File: config.mk
export PLATFORM = ihp-sg13g2
export DESIGN_NAME = uart_rx_ctrl
export DESIGN_NICKNAME = d
export VERILOG_FILES = /design/src/rtl/uart_pkg.sv /design/src/rtl/uart_rx_bit_timer.sv /design/src/rtl/uart_rx_ctrl.sv
export SDC_FILE = /design/constraint.sdc
export NUM_CORES = 1
export LEC_CHECK = 0
export BUFFER_PORTS_ARGS = -buffer_cell sg13g2_buf_4
export CORE_MARGIN = 20
export CORE_UTILIZATION = 55
export CTS_CLUSTER_DIAMETER = 60
export CTS_CLUSTER_SIZE = 4
export DETAILED_ROUTE_END_ITERATION = 6
export GPL_TIMING_DRIVEN = 0
export PLACE_DENSITY = 0.77
export RECOVER_POWER = 50
export SYNTH_ARGS = -nofsm -noshare
export SYNTH_HDL_FRONTEND = slang
export SYNTH_SLANG_ARGS = --single-unit
File: constraint.sdc
create_clock -name clk -period 1.5 [get_ports clk]
set_clock_uncertainty 0.15 [all_clocks]
set_input_delay 0.3 -clock clk [delete_from_list [all_inputs] [get_ports clk]]
set_output_delay 0.3 -clock clk [all_outputs]
set_load 0.005 [all_outputs]
File: src/rtl/uart_pkg.sv
// Shared UART definitions.
// Holds the receive-state encoding exported on uart_rx_ctrl.state and the
// default frame/baud constants used as parameter defaults by the receiver.
package uart_pkg;

  localparam int UART_DATA_BITS            = 8;
  localparam int UART_DEFAULT_CLKS_PER_BIT = 434;  // 50 MHz / 115200

  typedef enum logic [2:0] {
    IDLE  = 3'b000,
    START = 3'b001,
    DATA  = 3'b010,
    STOP  = 3'b011,
    DONE  = 3'b100
  } uart_rx_state_t;

endpackage

File: src/rtl/uart_rx_bit_timer.sv
// Bit-period timer for the UART receiver.
// Ports:
//   clk, rst   - system clock, asynchronous active-high reset
//   clear      - restart the count from zero on the next edge
//   half_tick  - count has reached the mid-point of a bit ((CLKS_PER_BIT-1)/2)
//   full_tick  - count has reached the last cycle of a bit (CLKS_PER_BIT-1)
module uart_rx_bit_timer #(
  parameter int CLKS_PER_BIT = 434
) (
  input  logic clk,
  input  logic rst,
  input  logic clear,
  output logic half_tick,
  output logic full_tick
);

  localparam int              CNT_W = $clog2(CLKS_PER_BIT);
  localparam logic [CNT_W-1:0] HALF = CNT_W'((CLKS_PER_BIT - 1) / 2);
  localparam logic [CNT_W-1:0] FULL = CNT_W'(CLKS_PER_BIT - 1);

  logic [CNT_W-1:0] clk_cnt;

  // Holds at FULL rather than wrapping; the controller always clears or
  // leaves the state on full_tick, so wrapping would never be wanted.
  always_ff @(posedge clk or posedge rst) begin
    if (rst) begin
      clk_cnt <= '0;
    end else if (clear) begin
      clk_cnt <= '0;
    end else if (clk_cnt != FULL) begin
      clk_cnt <= clk_cnt + 1'b1;
    end
  end

  assign half_tick = (clk_cnt == HALF);
  assign full_tick = (clk_cnt == FULL);

endmodule

File: src/rtl/uart_rx_ctrl.sv
// UART 8N1 receive controller.
// Synchronizes rx_in, detects the start bit, samples each bit at mid-period,
// assembles the byte LSB-first and checks the stop bit.
// Ports:
//   clk, rst    - system clock, asynchronous active-high reset
//   rx_in       - raw serial line, idle high, asynchronous to clk
//   data_out    - last correctly received byte (held until the next good frame)
//   data_valid  - one-cycle pulse when data_out updates
//   frame_err   - one-cycle pulse when a stop bit samples low
//   busy        - high whenever the receiver is not IDLE
//   state       - current receive state encoding
module uart_rx_ctrl
  import uart_pkg::*;
#(
  parameter int CLKS_PER_BIT = UART_DEFAULT_CLKS_PER_BIT,
  parameter int DATA_BITS    = UART_DATA_BITS
) (
  input  logic                 clk,
  input  logic                 rst,
  input  logic                 rx_in,
  output logic [DATA_BITS-1:0] data_out,
  output logic                 data_valid,
  output logic                 frame_err,
  output logic                 busy,
  output logic [2:0]           state
);

  localparam logic [2:0] LAST_BIT = 3'(DATA_BITS - 1);

  uart_rx_state_t       state_q, state_next;
  logic                 rx_meta, rx_s;
  logic                 armed;
  logic [2:0]           bit_idx;
  logic [DATA_BITS-1:0] shreg;
  logic                 half_tick, full_tick, cnt_clear;
  logic                 take_bit, good_stop, bad_stop;

  // Two-flop synchronizer; idles high so reset never looks like a start bit.
  always_ff @(posedge clk or posedge rst) begin
    if (rst) begin
      rx_meta <= 1'b1;
      rx_s    <= 1'b1;
    end else begin
      rx_meta <= rx_in;
      rx_s    <= rx_meta;
    end
  end

  // The counter restarts on every state change, after each data bit, and is
  // held at zero while idle.
  assign cnt_clear = (state_next != state_q) || take_bit || (state_q == IDLE);

  uart_rx_bit_timer #(
    .CLKS_PER_BIT(CLKS_PER_BIT)
  ) u_bit_timer (
    .clk      (clk),
    .rst      (rst),
    .clear    (cnt_clear),
    .half_tick(half_tick),
    .full_tick(full_tick)
  );

  always_ff @(posedge clk or posedge rst) begin
    if (rst) begin
      state_q <= IDLE;
    end else begin
      state_q <= state_next;
    end
  end

  always_comb begin
    state_next = state_q;
    take_bit   = 1'b0;
    good_stop  = 1'b0;
    bad_stop   = 1'b0;
    case (state_q)
      IDLE:  if (!rx_s && armed) state_next = START;
      // A start bit that is high again at mid-bit was a glitch.
      START: if (half_tick) state_next = rx_s ? IDLE : DATA;
      DATA: begin
        if (full_tick) begin
          take_bit = 1'b1;
          if (bit_idx == LAST_BIT) state_next = STOP;
        end
      end
      STOP: begin
        if (full_tick) begin
          if (rx_s) begin
            state_next = DONE;
            good_stop  = 1'b1;
          end else begin
            state_next = IDLE;
            bad_stop   = 1'b1;
          end
        end
      end
      DONE:    state_next = IDLE;
      default: state_next = IDLE;
    endcase
  end

  always_ff @(posedge clk or posedge rst) begin
    if (rst) begin
      bit_idx <= '0;
    end else if (state_next != state_q) begin
      bit_idx <= '0;
    end else if (take_bit) begin
      bit_idx <= bit_idx + 1'b1;
    end
  end

  // Byte assembly; contents are don't-care until a full frame has been taken.
  always_ff @(posedge clk) begin
    if (take_bit) shreg[bit_idx] <= rx_s;
  end

  // A framing error disarms the receiver until the line has been seen high,
  // so a held-low break line cannot be read as a stream of 0x00 frames.
  always_ff @(posedge clk or posedge rst) begin
    if (rst) begin
      armed      <= 1'b1;
      data_out   <= '0;
      data_valid <= 1'b0;
      frame_err  <= 1'b0;
      busy       <= 1'b0;
    end else begin
      if (bad_stop)  armed <= 1'b0;
      else if (rx_s) armed <= 1'b1;
      if (good_stop) data_out <= shreg;
      data_valid <= good_stop;
      frame_err  <= bad_stop;
      busy       <= (state_next != IDLE);
    end
  end

  assign state = state_q;

endmodule

==> impl_metrics.py, run 1 <==
metrics = {
    "outcome": {
        "outcome": "complete, no violations",
    },
    "synthesis": {
        "avgSynthCellArea_um2": 18.0,
        "synthTopCellsByArea": "dfrbpq_1 54%, mux2_1 9.5%, nor2_1 3.6%, nor3_1 3.3%, nand2_1 2.9%",
        "synthFlopType": "dfrbpq_1",
        "synthMuxAreaShare_pct": 9.46,
        "synth-compound-area-share_pct": 4.11,
        "ys_types": 30,
        "synth_top_area_cell": "dfrbpq_1",
        "yosysSeqAreaShare_pct": 54.1,
        "yosys_register_bits": 36,
        "synth_comb_area_leader": "simple AND/OR/NAND/NOR gates",
        "yosysMostFrequentCell": "dfrbpq_1",
        "synthTopCellsByCount": "36 x dfrbpq_1, 17 x mux2_1, 16 x nor2_1, 14 x inv_1, 13 x nand2_1",
        "yosys_warnings": 1,
        "yosys.area_share.simple_pct": 24.1,
        "synth_top_area_share_pct": 54.1,
        "syn_inst": 181,
        "yosys.area_share.xor_xnor_pct": 3.56,
        "syn_area_um2": 3260,
    },
    "final_layout": {
        "fillerInstances": 244,
        "regArea_um2": 1770,
        "fin_area_um2": 3980,
        "nets": 245,
        "multi_input_area_um2": 1390,
        "syn_to_final_growth_pct": 22.0,
        "drive_above_1_share_pct": 17.6,
        "antennaDiodeCount": 0,
        "fin_util_pct": 72.2,
    },
    "floorplan": {
        "start_util_pct": 59.1,
        "die_area_um2": 13700,
        "ioPinCount": 17,
        "core_um2": 5520,
        "n_tap_cell": 0,
        "die_w_um": 117,
        "die_h_um": 117,
        "rows": 19,
    },
    "flow_run": {
        "drv_cap": 0,
    },
    "routing": {
        "wl_metal2_um": 3240,
        "dr_wl_metal3_um": 2320,
        "drt_iter0_drc": 100,
        "drt-wirelength-per-cell_um": 23.8,
        "metal4_length_um": 247,
        "firstDrtPassIters": 4,
        "drc": 0,
        "wl_um": 5810,
        "route.vias.total": 1535,
        "ant_nets": 0,
        "viasPerCell": 6.29,
    },
    "critical_path": {
        "worstPathMaxFanout": 8,
        "endpoint_kind": "flip-flop",
        "reg2regPathDepth": 6,
        "max_stage_delay_ps": 290,
        "r2r_slack_ps": 30,
        "cp_slowest_cell": "or4_1",
        "crit_end": "shreg[6]$_DFFE_PP_",
        "cp.required_ps": 1460,
        "crit_arrival_ps": 1430,
        "path_cells": "buf_2 > buf_1 > or2_1 > or4_1 > nor3_1 > mux2_1",
        "crit_type": "flip-flop to flip-flop",
        "r2r_start": "state[0]$_DFF_PP0_",
        "r2r_end": "shreg[6]$_DFFE_PP_",
        "startpoint": "state[0]$_DFF_PP0_",
        "cp-start-kind": "flip-flop",
    },
    "global_route": {
        "grt_use_total_pct": 5.75,
        "grt_overflow_total": 0,
        "use_metal3_pct": 8.64,
        "grt_util_metal2_pct": 15.0,
        "grt.busiest_layer": "Metal2",
        "grt_pass1_wl_um": 8740,
        "metal4_usage_pct": 0.172,
        "grt_pass1_vias": 1430,
        "antenna_found_initial": 0,
        "grt_max_degree": 9,
    },
    "sta": {
        "tightest_slew_ps": 350,
        "fanout_violations": 0,
        "setup_violations": 0,
        "final_max_slew_viol_count": 0,
        "hold_violations": 0,
        "max_slew_margin_pct": 86.0,
        "fin_crit_sh_pct": 97.9,
        "max_freq_mhz": 681,
        "finalCriticalPeriod_ps": 1470,
    },
    "cts": {
        "clk_pin_slew_worst_paths_ps": 40,
        "clk_path_buf_depth": 2,
        "numCtsBuffers": 9,
        "cts_hold_buf": 0,
        "htreeDepth": 3,
        "cts_tree": "built",
        "cts_root_buf": "buf_4",
        "cts.sinks": 36,
        "clkLatencyLatePin_ps": 220,
    },
    "power": {
        "power_density_nw_per_um2": 519,
        "p_leak_nw": 119,
        "peakVddDrop_v": 0.00486,
    },
    "placed_design": {
        "portBuffers": 16,
        "placed_area_um2": 3620,
        "place.gp.congestion": 0.468,
        "dpl.hpwl_um": 4000,
    },
    "min_path": {
        "hold_class": "flip-flop to flip-flop",
    },
}
## registers in the layout, summed over array words and instances, names as in the netlist
signal               flops
data_valid               1
bit_idx                  3
u_bit_timer.clk_cnt      9
frame_err                1
rx_meta                  1
shreg                    8
busy                     1
data_out                 8
armed                    1
rx_s                     1
state                    2
## repair_timing
action	4_1_cts	5_1_grt
setup buffers	4	13
pin swaps	2	7
gates resized for setup	8	12
endpoints found under the setup margin	17	20
## final cells by class
| class | count | share of cell area, % |
|---|---|---|
| sequential | 36 | 44.5 |
| multi-input combinational | 123 | 35.0 |
| timing repair buffer | 43 | 11.3 |
| clock buffer | 9 | 3.28 |
| inverter | 14 | 1.96 |
| buffer | 7 | 1.91 |
| tie | 8 | 1.46 |
| clock inverter | 4 | 0.547 |
## cell usage in the layout (no fill, tap or decap), drive strengths merged
cell type,instances
a21oi,7
a221oi,1
a22oi,1
and2,5
and3,2
and4,5
buf,51
dfrbpq,36
dlygate4sd2,8
inv,18
mux2,17
nand2,13
nand2b,6
nand3,6
nand3b,1
nand4,6
nor2,16
nor2b,3
nor3,12
nor4,4
o21ai,5
or2,2
or3,1
or4,2
tiehi,8
xnor2,4
xor2,4
## stage by stage
stage	setup TNS [ps]	setup slack, ps	hold WS, ps	total power, mW	cells
4_1_cts	0	8.53	34.8	2.07	231
5_1_grt	-70.5	-25.2	52.4	2.14	244
2_1_floorplan	0	194	33.6	1.56	188
3_5_place_dp	-2080	-201	43.5	1.62	214
6_report	0	30.9	51.8	2.07	244
3_3_place_gp	-35.8	-16.6	35.5	1.60	204
## critical path: cells and delay by family, from the launching register on
family | cells | cell delay (ps)
and+or+nand+nor | 3 | 590
DFF | 1 | 190
muxes | 1 | 190
buffers and inverters | 2 | 240
## power breakdown
part	switching, mW	internal (mW)
sequential	0.0504	1.38
clock	0.219	0.227
combinational	0.107	0.0795
total	0.377	1.69
## routing by layer
metal | up-vias | part of all wire, %
Metal5 | - | 0
Metal4 | 0 | 4.3
Metal3 | 47 | 40
Metal2 | 717 | 56
Metal1 | 771 | -
## logic make-up (layout without fill, tap and decap cells)
kind of cell,count (synthesis),after routing
flip-flops,36,36
XOR/XNOR,8,8
AO/OA/AOI/OAI,14,14
AND/OR/NAND/NOR,84,84
multiplexers,17,17
other,1,8
buffers and inverters,21,77
## worst min-delay path by stage
stage               depth (start not counted)                end               from  slack, ps
floorplan                                   0     rx_s$_DFF_PP1_  rx_meta$_DFF_PP1_         30
global placement                            0     rx_s$_DFF_PP1_  rx_meta$_DFF_PP1_         40
detailed placement                          0     rx_s$_DFF_PP1_  rx_meta$_DFF_PP1_         40
CTS                                         2  rx_meta$_DFF_PP1_              rx_in         30
global route                                0     rx_s$_DFF_PP1_  rx_meta$_DFF_PP1_         50
finish                                      0     rx_s$_DFF_PP1_  rx_meta$_DFF_PP1_         50
Note: power is estimated with default switching activity, not from simulation.
==> inputs of run 2 (changes only) <==
--- a/config.mk
+++ b/config.mk
@@ -5,6 +5,7 @@
 export SDC_FILE = /design/constraint.sdc
 export NUM_CORES = 1
 export LEC_CHECK = 0
+export ABC_AREA = 1
 export BUFFER_PORTS_ARGS = -buffer_cell sg13g2_buf_4
 export CORE_MARGIN = 20
 export CORE_UTILIZATION = 55
@@ -12,7 +13,7 @@
 export CTS_CLUSTER_SIZE = 4
 export DETAILED_ROUTE_END_ITERATION = 6
 export GPL_TIMING_DRIVEN = 0
-export PLACE_DENSITY = 0.77
+export PLACE_DENSITY = 0.78
 export RECOVER_POWER = 50
 export SYNTH_ARGS = -nofsm -noshare
 export SYNTH_HDL_FRONTEND = slang
==> run 2 against run 1 <==
  * Final cell count decreased by 9.0%
  * Utilization increased by 1.1 points
  * Global-route usage decreased by 0.26 points
  * Count of clock-buffer cells in the layout unchanged
  * Flip-flop and latch count unchanged
  * Fmax increased by 3.6%
  * Non-clock buffer count decreased by 12
  * First-iteration DRC count decreased by 31%
  * Critical path depth increased by 6
  * Power decreased by 2.3%
  * Routed wire length decreased by 18%
  * Sequential share of layout area increased by 3.6 points
==> impl_metrics.py, run 2 <==
metrics = {
    "routing": {
        "wl_metal2_um": 2620,
        "ant_nets": 0,
        "wl_um": 4790,
        "drc": 0,
        "metal4_length_um": 108,
        "dr_wl_metal3_um": 2040,
        "firstDrtPassIters": 4,
        "route.vias.total": 1232,
        "drt_iter0_drc": 69,
        "top_layer_used": "Metal5",
        "drt-wirelength-per-cell_um": 21.6,
        "viasPerCell": 5.55,
    },
    "floorplan": {
        "die_area_um2": 13100,
        "core_um2": 5030,
        "ioPinCount": 17,
        "die_w_um": 114,
        "die_h_um": 114,
        "rows": 18,
        "start_util_pct": 60.6,
        "n_tap_cell": 0,
    },
    "synthesis": {
        "avgSynthCellArea_um2": 18.3,
        "yosys_warnings": 1,
        "yosys_register_bits": 36,
        "syn_area_um2": 3050,
        "syn_inst": 167,
        "ys_types": 26,
        "synth_top_area_cell": "dfrbpq_1",
        "yosysSeqAreaShare_pct": 57.8,
        "yosysMostFrequentCell": "dfrbpq_1",
        "synth_top_area_share_pct": 57.8,
        "synthTopCellsByArea": "dfrbpq_1 58%, nor2b_2 5.0%, xnor2_1 4.3%, nor3_1 4.2%, nand2_1 4.0%",
        "synthFlopType": "dfrbpq_1",
        "synthTopCellsByCount": "36 x dfrbpq_1, 17 x nand2_1, 16 x inv_1, 14 x nor3_1, 12 x nor2b_2",
    },
    "critical_path": {
        "cp.required_ps": 1450,
        "path_cells": "buf_2 > buf_2 > inv_2 > nor2_1 > nand3_1 > nand3_1 > nand2_1 > nor2b_2 > nand3_1 > buf_4 > buf_8 > nor2b_2",
        "r2r_slack_ps": 80,
        "max_stage_delay_ps": 180,
        "endpoint_kind": "flip-flop",
        "cp-start-kind": "flip-flop",
        "cp_slowest_cell": "dfrbpq_1",
        "crit_type": "flip-flop to flip-flop",
        "reg2regPathDepth": 12,
        "cp_top_family": "simple AND/OR/NAND/NOR gates",
        "worstPathMaxFanout": 8,
        "crit_top_cell": "nand3_1",
        "crit_arrival_ps": 1370,
        "r2r_end": "u_bit_timer.clk_cnt[6]$_DFFE_PP0P_",
        "cp.buffers_inverters": 5,
        "r2r_start": "rx_s$_DFF_PP1_",
    },
    "placed_design": {
        "portBuffers": 16,
        "dpl.hpwl_um": 3480,
        "pre_cts_ws_ps": -216,
        "place.gp.congestion": 0.473,
        "placed_area_um2": 3380,
        "dpl.cell_count": 197,
    },
    "min_path": {
        "worstHoldEndpoint": "rx_s$_DFF_PP1_",
        "hold_depth": 0,
        "min_from": "rx_meta$_DFF_PP1_",
        "hold_class": "flip-flop to flip-flop",
    },
    "final_layout": {
        "fin_util_pct": 73.2,
        "syn_to_final_growth_pct": 20.8,
        "largest_reg_flops": 9,
        "layout_common_cells": "31 x dfrbpq_1, 19 x inv_1, 17 x buf_4, 16 x nand2_1, 14 x buf_1",
        "top_regs": "u_bit_timer.clk_cnt x9, data_out x8, shreg x8",
        "stdcell_count": 222,
        "nets": 223,
        "fin_area_um2": 3680,
        "regMostFlops": "u_bit_timer.clk_cnt",
        "layout_commonest_cell": "dfrbpq_1",
        "drive_above_1_share_pct": 25.7,
        "antennaDiodeCount": 0,
    },
    "power": {
        "pwr-share-seq_pct": 69.0,
        "p_int_mw": 1.70,
        "power_density_nw_per_um2": 549,
        "clkPwrFrac_pct": 21.9,
        "switching_share_pct": 16.0,
        "power_frac_comb_pct": 9.0,
        "p_leak_nw": 105,
        "p_sw_uw": 324,
        "peakVddDrop_v": 0.00843,
    },
    "sta": {
        "max_freq_mhz": 705,
        "finalSetupTns_ps": 0,
        "fin_crit_sh_pct": 94.5,
        "fanout_violations": 0,
        "max_slew_margin_pct": 91.4,
        "fin_ws_ps": 82.5,
        "setup_violations": 0,
        "final_max_slew_viol_count": 0,
        "finalCriticalPeriod_ps": 1420,
        "hold_violations": 0,
        "tightest_slew_ps": 217,
    },
    "cts": {
        "cts.sinks": 36,
        "cts_root_buf": "buf_4",
        "clk_path_buf_depth": 2,
        "clkLatencyLatePin_ps": 220,
        "cts_hold_buf": 0,
        "cts_tree": "built",
        "htreeDepth": 3,
        "clk_pin_slew_worst_paths_ps": 40,
        "numCtsBuffers": 9,
    },
    "flow_run": {
        "drv_cap": 0,
    },
    "global_route": {
        "grt_pass1_vias": 1254,
        "grt_overflow_total": 0,
        "grt_use_total_pct": 5.49,
        "antenna_found_initial": 0,
        "grt_max_degree": 9,
        "grt_pass1_wl_um": 7650,
    },
    "outcome": {
        "outcome": "complete, no violations",
    },
}
[run 2: cell count changes in the layout (fill, tap and decap cells not counted), sizes merged, moves of 6 or more]
| cell | previous run | this run |
|---|---|---|
| nor2b | 3 | 17 |
| mux2 | 17 | 6 |
| inv | 18 | 24 |
| nand2b | 6 | 0 |
| buf | 51 | 37 |
| nand2 | 13 | 21 |
[run 2: power groups by stage]
stage          clock [mW]  sequential, mW  combinational (mW)
6_report            0.443            1.39               0.183
5_1_grt             0.497            1.40               0.199
4_1_cts             0.458            1.39               0.171
3_5_place_dp            0            1.41               0.164
3_3_place_gp            0            1.41               0.153
2_1_floorplan           0            1.40               0.132
[run 2: cells by family (layout without fill, tap and decap cells)]
family	count (synthesis)	in the layout	synth area share [%]
buffers and inverters	23	71	5.18
muxes	6	6	3.57
AOI/OAI and AO/OA	14	14	4.58
xor gates and xnor gates	11	11	5.23
and+or+nand+nor	76	76	23.4
DFF	36	36	57.8
other	1	8	0.238
[run 2: through the flow]
step | total power, mW | hold slack (ps)
global route | 2.09 | 50.0
finish | 2.02 | 46.9
global placement | 1.56 | 36.8
floorplan | 1.53 | 33.6
CTS | 2.02 | 41.5
detailed placement | 1.57 | 40.6
[run 2: per-layer routing]
metal / vias to the layer above / global-route usage [%]
Metal5: - / 0
Metal4: 2 / 0
Metal2: 545 / 14.3
Metal1: 665 / -
Metal3: 20 / 8.37
[run 2: cell type report]
cell class	count	area, um2
inverters	20	129
fillers	225	1350
flip-flops and latches	36	1770
tie cells	8	58.1
clock buffers	9	131
repair buffers	35	401
plain buffers	3	30.8
multi-input cells	107	1140
clock inverters	4	21.8
[run 2: how the worst max path moves through the flow]
stage                                                  start                            endpoint  slack, ps  cells past startpoint
after floorplan           u_bit_timer.clk_cnt[1]$_DFFE_PP0P_             data_out[2]$_DFFE_PP0P_        170                      6
after global placement    u_bit_timer.clk_cnt[1]$_DFFE_PP0P_             data_out[3]$_DFFE_PP0P_        -50                      6
after detailed placement  u_bit_timer.clk_cnt[7]$_DFFE_PP0P_  u_bit_timer.clk_cnt[6]$_DFFE_PP0P_       -220                     11
after CTS                 u_bit_timer.clk_cnt[7]$_DFFE_PP0P_                  shreg[2]$_DFFE_PP_          9                      9
after global routing      u_bit_timer.clk_cnt[7]$_DFFE_PP0P_  u_bit_timer.clk_cnt[3]$_DFFE_PP0P_        -30                     12
final                                         rx_s$_DFF_PP1_  u_bit_timer.clk_cnt[6]$_DFFE_PP0P_         80                     12
[run 2: worst reg2reg max path, delay by kind of cell, from the launching register on]
| kind | cells | stage delay [ps] |
|---|---|---|
| flip-flops | 1 | 180 |
| buffers and inverters | 5 | 470 |
| AND/OR/NAND/NOR | 7 | 490 |
[run 2: repair_timing]
item	CTS	global route
gates resized for setup	5	10
endpoints found under the setup margin	18	18
setup buffers	5	7
cloned	0	0
pin swaps	2	2
==> inputs of run 3 (changes only) <==
==> constraint.sdc (replaced) <==
create_clock -name clk -period 1.5 [get_ports clk]
set_clock_uncertainty 0.15 [all_clocks]
set_input_delay 0.15 -clock clk [delete_from_list [all_inputs] [get_ports clk]]
set_output_delay 0.15 -clock clk [all_outputs]
set_load 0.005 [all_outputs]
==> run 3 against run 2 <==
  * Fmax hardly changed
  * Combinational power is essentially flat
  * Utilization is 0.32 points higher
  * Global-route usage unchanged
  * Highest routed layer unchanged
  * Final cell count increased by 0.45%
  * Clock power hardly changed
  * Final area up 0.44%
  * First-iteration DRC count shrank 4.3%
==> impl_metrics.py, run 3 (synthesized netlist as in run 2, its figures left out) <==
metrics = {
    "sta": {
        "whs_ps": 46.8,
        "final_max_slew_viol_count": 0,
        "max_slew_margin_pct": 91.4,
        "fin_ws_ps": 82.2,
        "hold_violations": 0,
        "finalSetupTns_ps": 0,
        "fanout_violations": 0,
        "finalCriticalPeriod_ps": 1420,
        "setup_violations": 0,
        "tightest_slew_ps": 217,
        "max_freq_mhz": 705,
        "fin_crit_sh_pct": 94.5,
    },
    "routing": {
        "viasPerCell": 5.54,
        "route.vias.total": 1235,
        "wl_metal2_um": 2620,
        "drc": 0,
        "wl_um": 4800,
        "metal4_length_um": 115,
        "ant_nets": 0,
        "drt-wirelength-per-cell_um": 21.5,
        "top_layer_used": "Metal5",
        "firstDrtPassIters": 4,
        "drt_iter0_drc": 66,
        "dr_wl_metal3_um": 2040,
    },
    "power": {
        "peakVddDrop_v": 0.00735,
        "power_frac_comb_pct": 9.1,
        "p_sw_uw": 324,
        "p_int_mw": 1.70,
        "clkPwrFrac_pct": 21.9,
        "power_density_nw_per_um2": 546,
        "p_leak_nw": 104,
        "switching_share_pct": 16.0,
        "pwr-share-seq_pct": 69.0,
    },
    "critical_path": {
        "crit_type": "flip-flop to flip-flop",
        "cp_top_family": "simple AND/OR/NAND/NOR gates",
        "path_cells": "buf_2 > buf_2 > inv_2 > nor2_1 > nand3_1 > nand3_1 > nand2_1 > nor2b_2 > nand3_1 > buf_4 > buf_8 > nor2b_2",
        "cp_slowest_cell": "dfrbpq_1",
        "max_stage_delay_ps": 180,
        "cp-start-kind": "flip-flop",
        "endpoint_kind": "flip-flop",
        "worstPathMaxFanout": 8,
        "cp.buffers_inverters": 5,
        "crit_arrival_ps": 1370,
        "startpoint": "rx_s$_DFF_PP1_",
        "cp.required_ps": 1450,
        "crit_top_cell": "nand3_1",
        "r2r_start": "rx_s$_DFF_PP1_",
    },
    "cts": {
        "clk_path_buf_depth": 2,
        "clk_pin_slew_worst_paths_ps": 40,
        "numCtsBuffers": 9,
        "htreeDepth": 3,
        "cts_root_buf": "buf_4",
        "cts.sinks": 36,
        "cts_tree": "built",
        "clkLatencyLatePin_ps": 220,
    },
    "placed_design": {
        "dpl.hpwl_um": 3480,
        "placed_area_um2": 3380,
        "place.gp.congestion": 0.473,
        "pre_cts_ws_ps": -216,
        "portBuffers": 16,
    },
    "global_route": {
        "grt_use_total_pct": 5.49,
        "grt_pass1_vias": 1257,
        "antenna_found_initial": 0,
        "grt_overflow_total": 0,
        "grt_max_degree": 9,
        "grt_pass1_wl_um": 7650,
    },
    "final_layout": {
        "drive_above_1_share_pct": 25.6,
        "antennaDiodeCount": 0,
        "largest_reg_flops": 9,
        "syn_to_final_growth_pct": 21.3,
        "regMostFlops": "u_bit_timer.clk_cnt",
        "nets": 224,
        "fin_area_um2": 3700,
        "top_regs": "u_bit_timer.clk_cnt x9, data_out x8, shreg x8",
        "layout_common_cells": "31 x dfrbpq_1, 19 x inv_1, 17 x buf_4, 16 x nand2_1, 14 x buf_1",
        "fin_util_pct": 73.6,
        "layout_commonest_cell": "dfrbpq_1",
    },
    "flow_run": {
        "drv_cap": 0,
    },
    "floorplan": {
        "start_util_pct": 60.6,
        "die_area_um2": 13100,
        "n_tap_cell": 0,
        "die_w_um": 114,
        "ioPinCount": 17,
        "rows": 18,
        "die_h_um": 114,
        "core_um2": 5030,
    },
    "outcome": {
        "outcome": "complete, no violations",
    },
    "min_path": {
        "min_from": "rx_meta$_DFF_PP1_",
        "hold_class": "flip-flop to flip-flop",
    },
}
==> run 3: final timing paths <==
check | end | cells past startpoint | slack (ps)
setup reg to reg | u_bit_timer.clk_cnt[6]$_DFFE_PP0P_ | 12 | 80
min in group asynchronous | data_out[2]$_DFFE_PP0P_ | 4 | 420
setup / recovery | u_bit_timer.clk_cnt[6]$_DFFE_PP0P_ | 12 | 80
hold reg to reg | rx_s$_DFF_PP1_ | 0 | 50
max in group asynchronous | state[1]$_DFF_PP0_ | 4 | 680
hold / removal | rx_s$_DFF_PP1_ | 0 | 50
==> run 3: routing by layer <==
metal | global-route usage, % | vias up
Metal1 | - | 667
Metal2 | 14.4 | 543
Metal3 | 8.34 | 23
Metal4 | 0 | 2
Metal5 | 0 | -
==> run 3: power groups by stage <==
stage          Combinational [mW]  Sequential (mW)  Clock (mW)
3_5_place_dp                0.164             1.41           0
4_1_cts                     0.172             1.39       0.458
2_1_floorplan               0.132             1.40           0
6_report                    0.184             1.39       0.443
3_3_place_gp                0.153             1.41           0
5_1_grt                     0.200             1.40       0.497
==> run 3: final cells by class <==
class                      count  area (um2)
buffer                         3        30.8
clock buffer                   9         131
clock inverter                 4        21.8
fill                         225        1330
inverter                      20         129
multi-input combinational    107        1140
sequential                    36        1770
tie                            8        58.1
timing repair buffer          36         417
==> run 3: worst register-to-register path: stages (launching register included) <==
cell and delay, ps:
dfrbpq_1 180, buf_2 80, buf_2 130, inv_2 80, nor2_1 70, nand3_1 100
nand3_1 70, nand2_1 70, nor2b_2 60, nand3_1 80, buf_4 90, buf_8 90
nor2b_2 50
==> run 3: repair_timing <==
item	in CTS	in global routing
pin swaps	2	2
gates cloned	0	0
endpoints found under the setup margin	18	18
resized for setup	5	10
setup buffers	5	7
hold endpoints to repair	1	0
hold buffers	1	0
==> run 3: metrics by stage <==
| step | instances | power [mW] |
|---|---|---|
| floorplan | 174 | 1.53 |
| global placement | 190 | 1.56 |
| detailed placement | 197 | 1.57 |
| CTS | 216 | 2.02 |
| global route | 223 | 2.10 |
| finish | 223 | 2.02 |
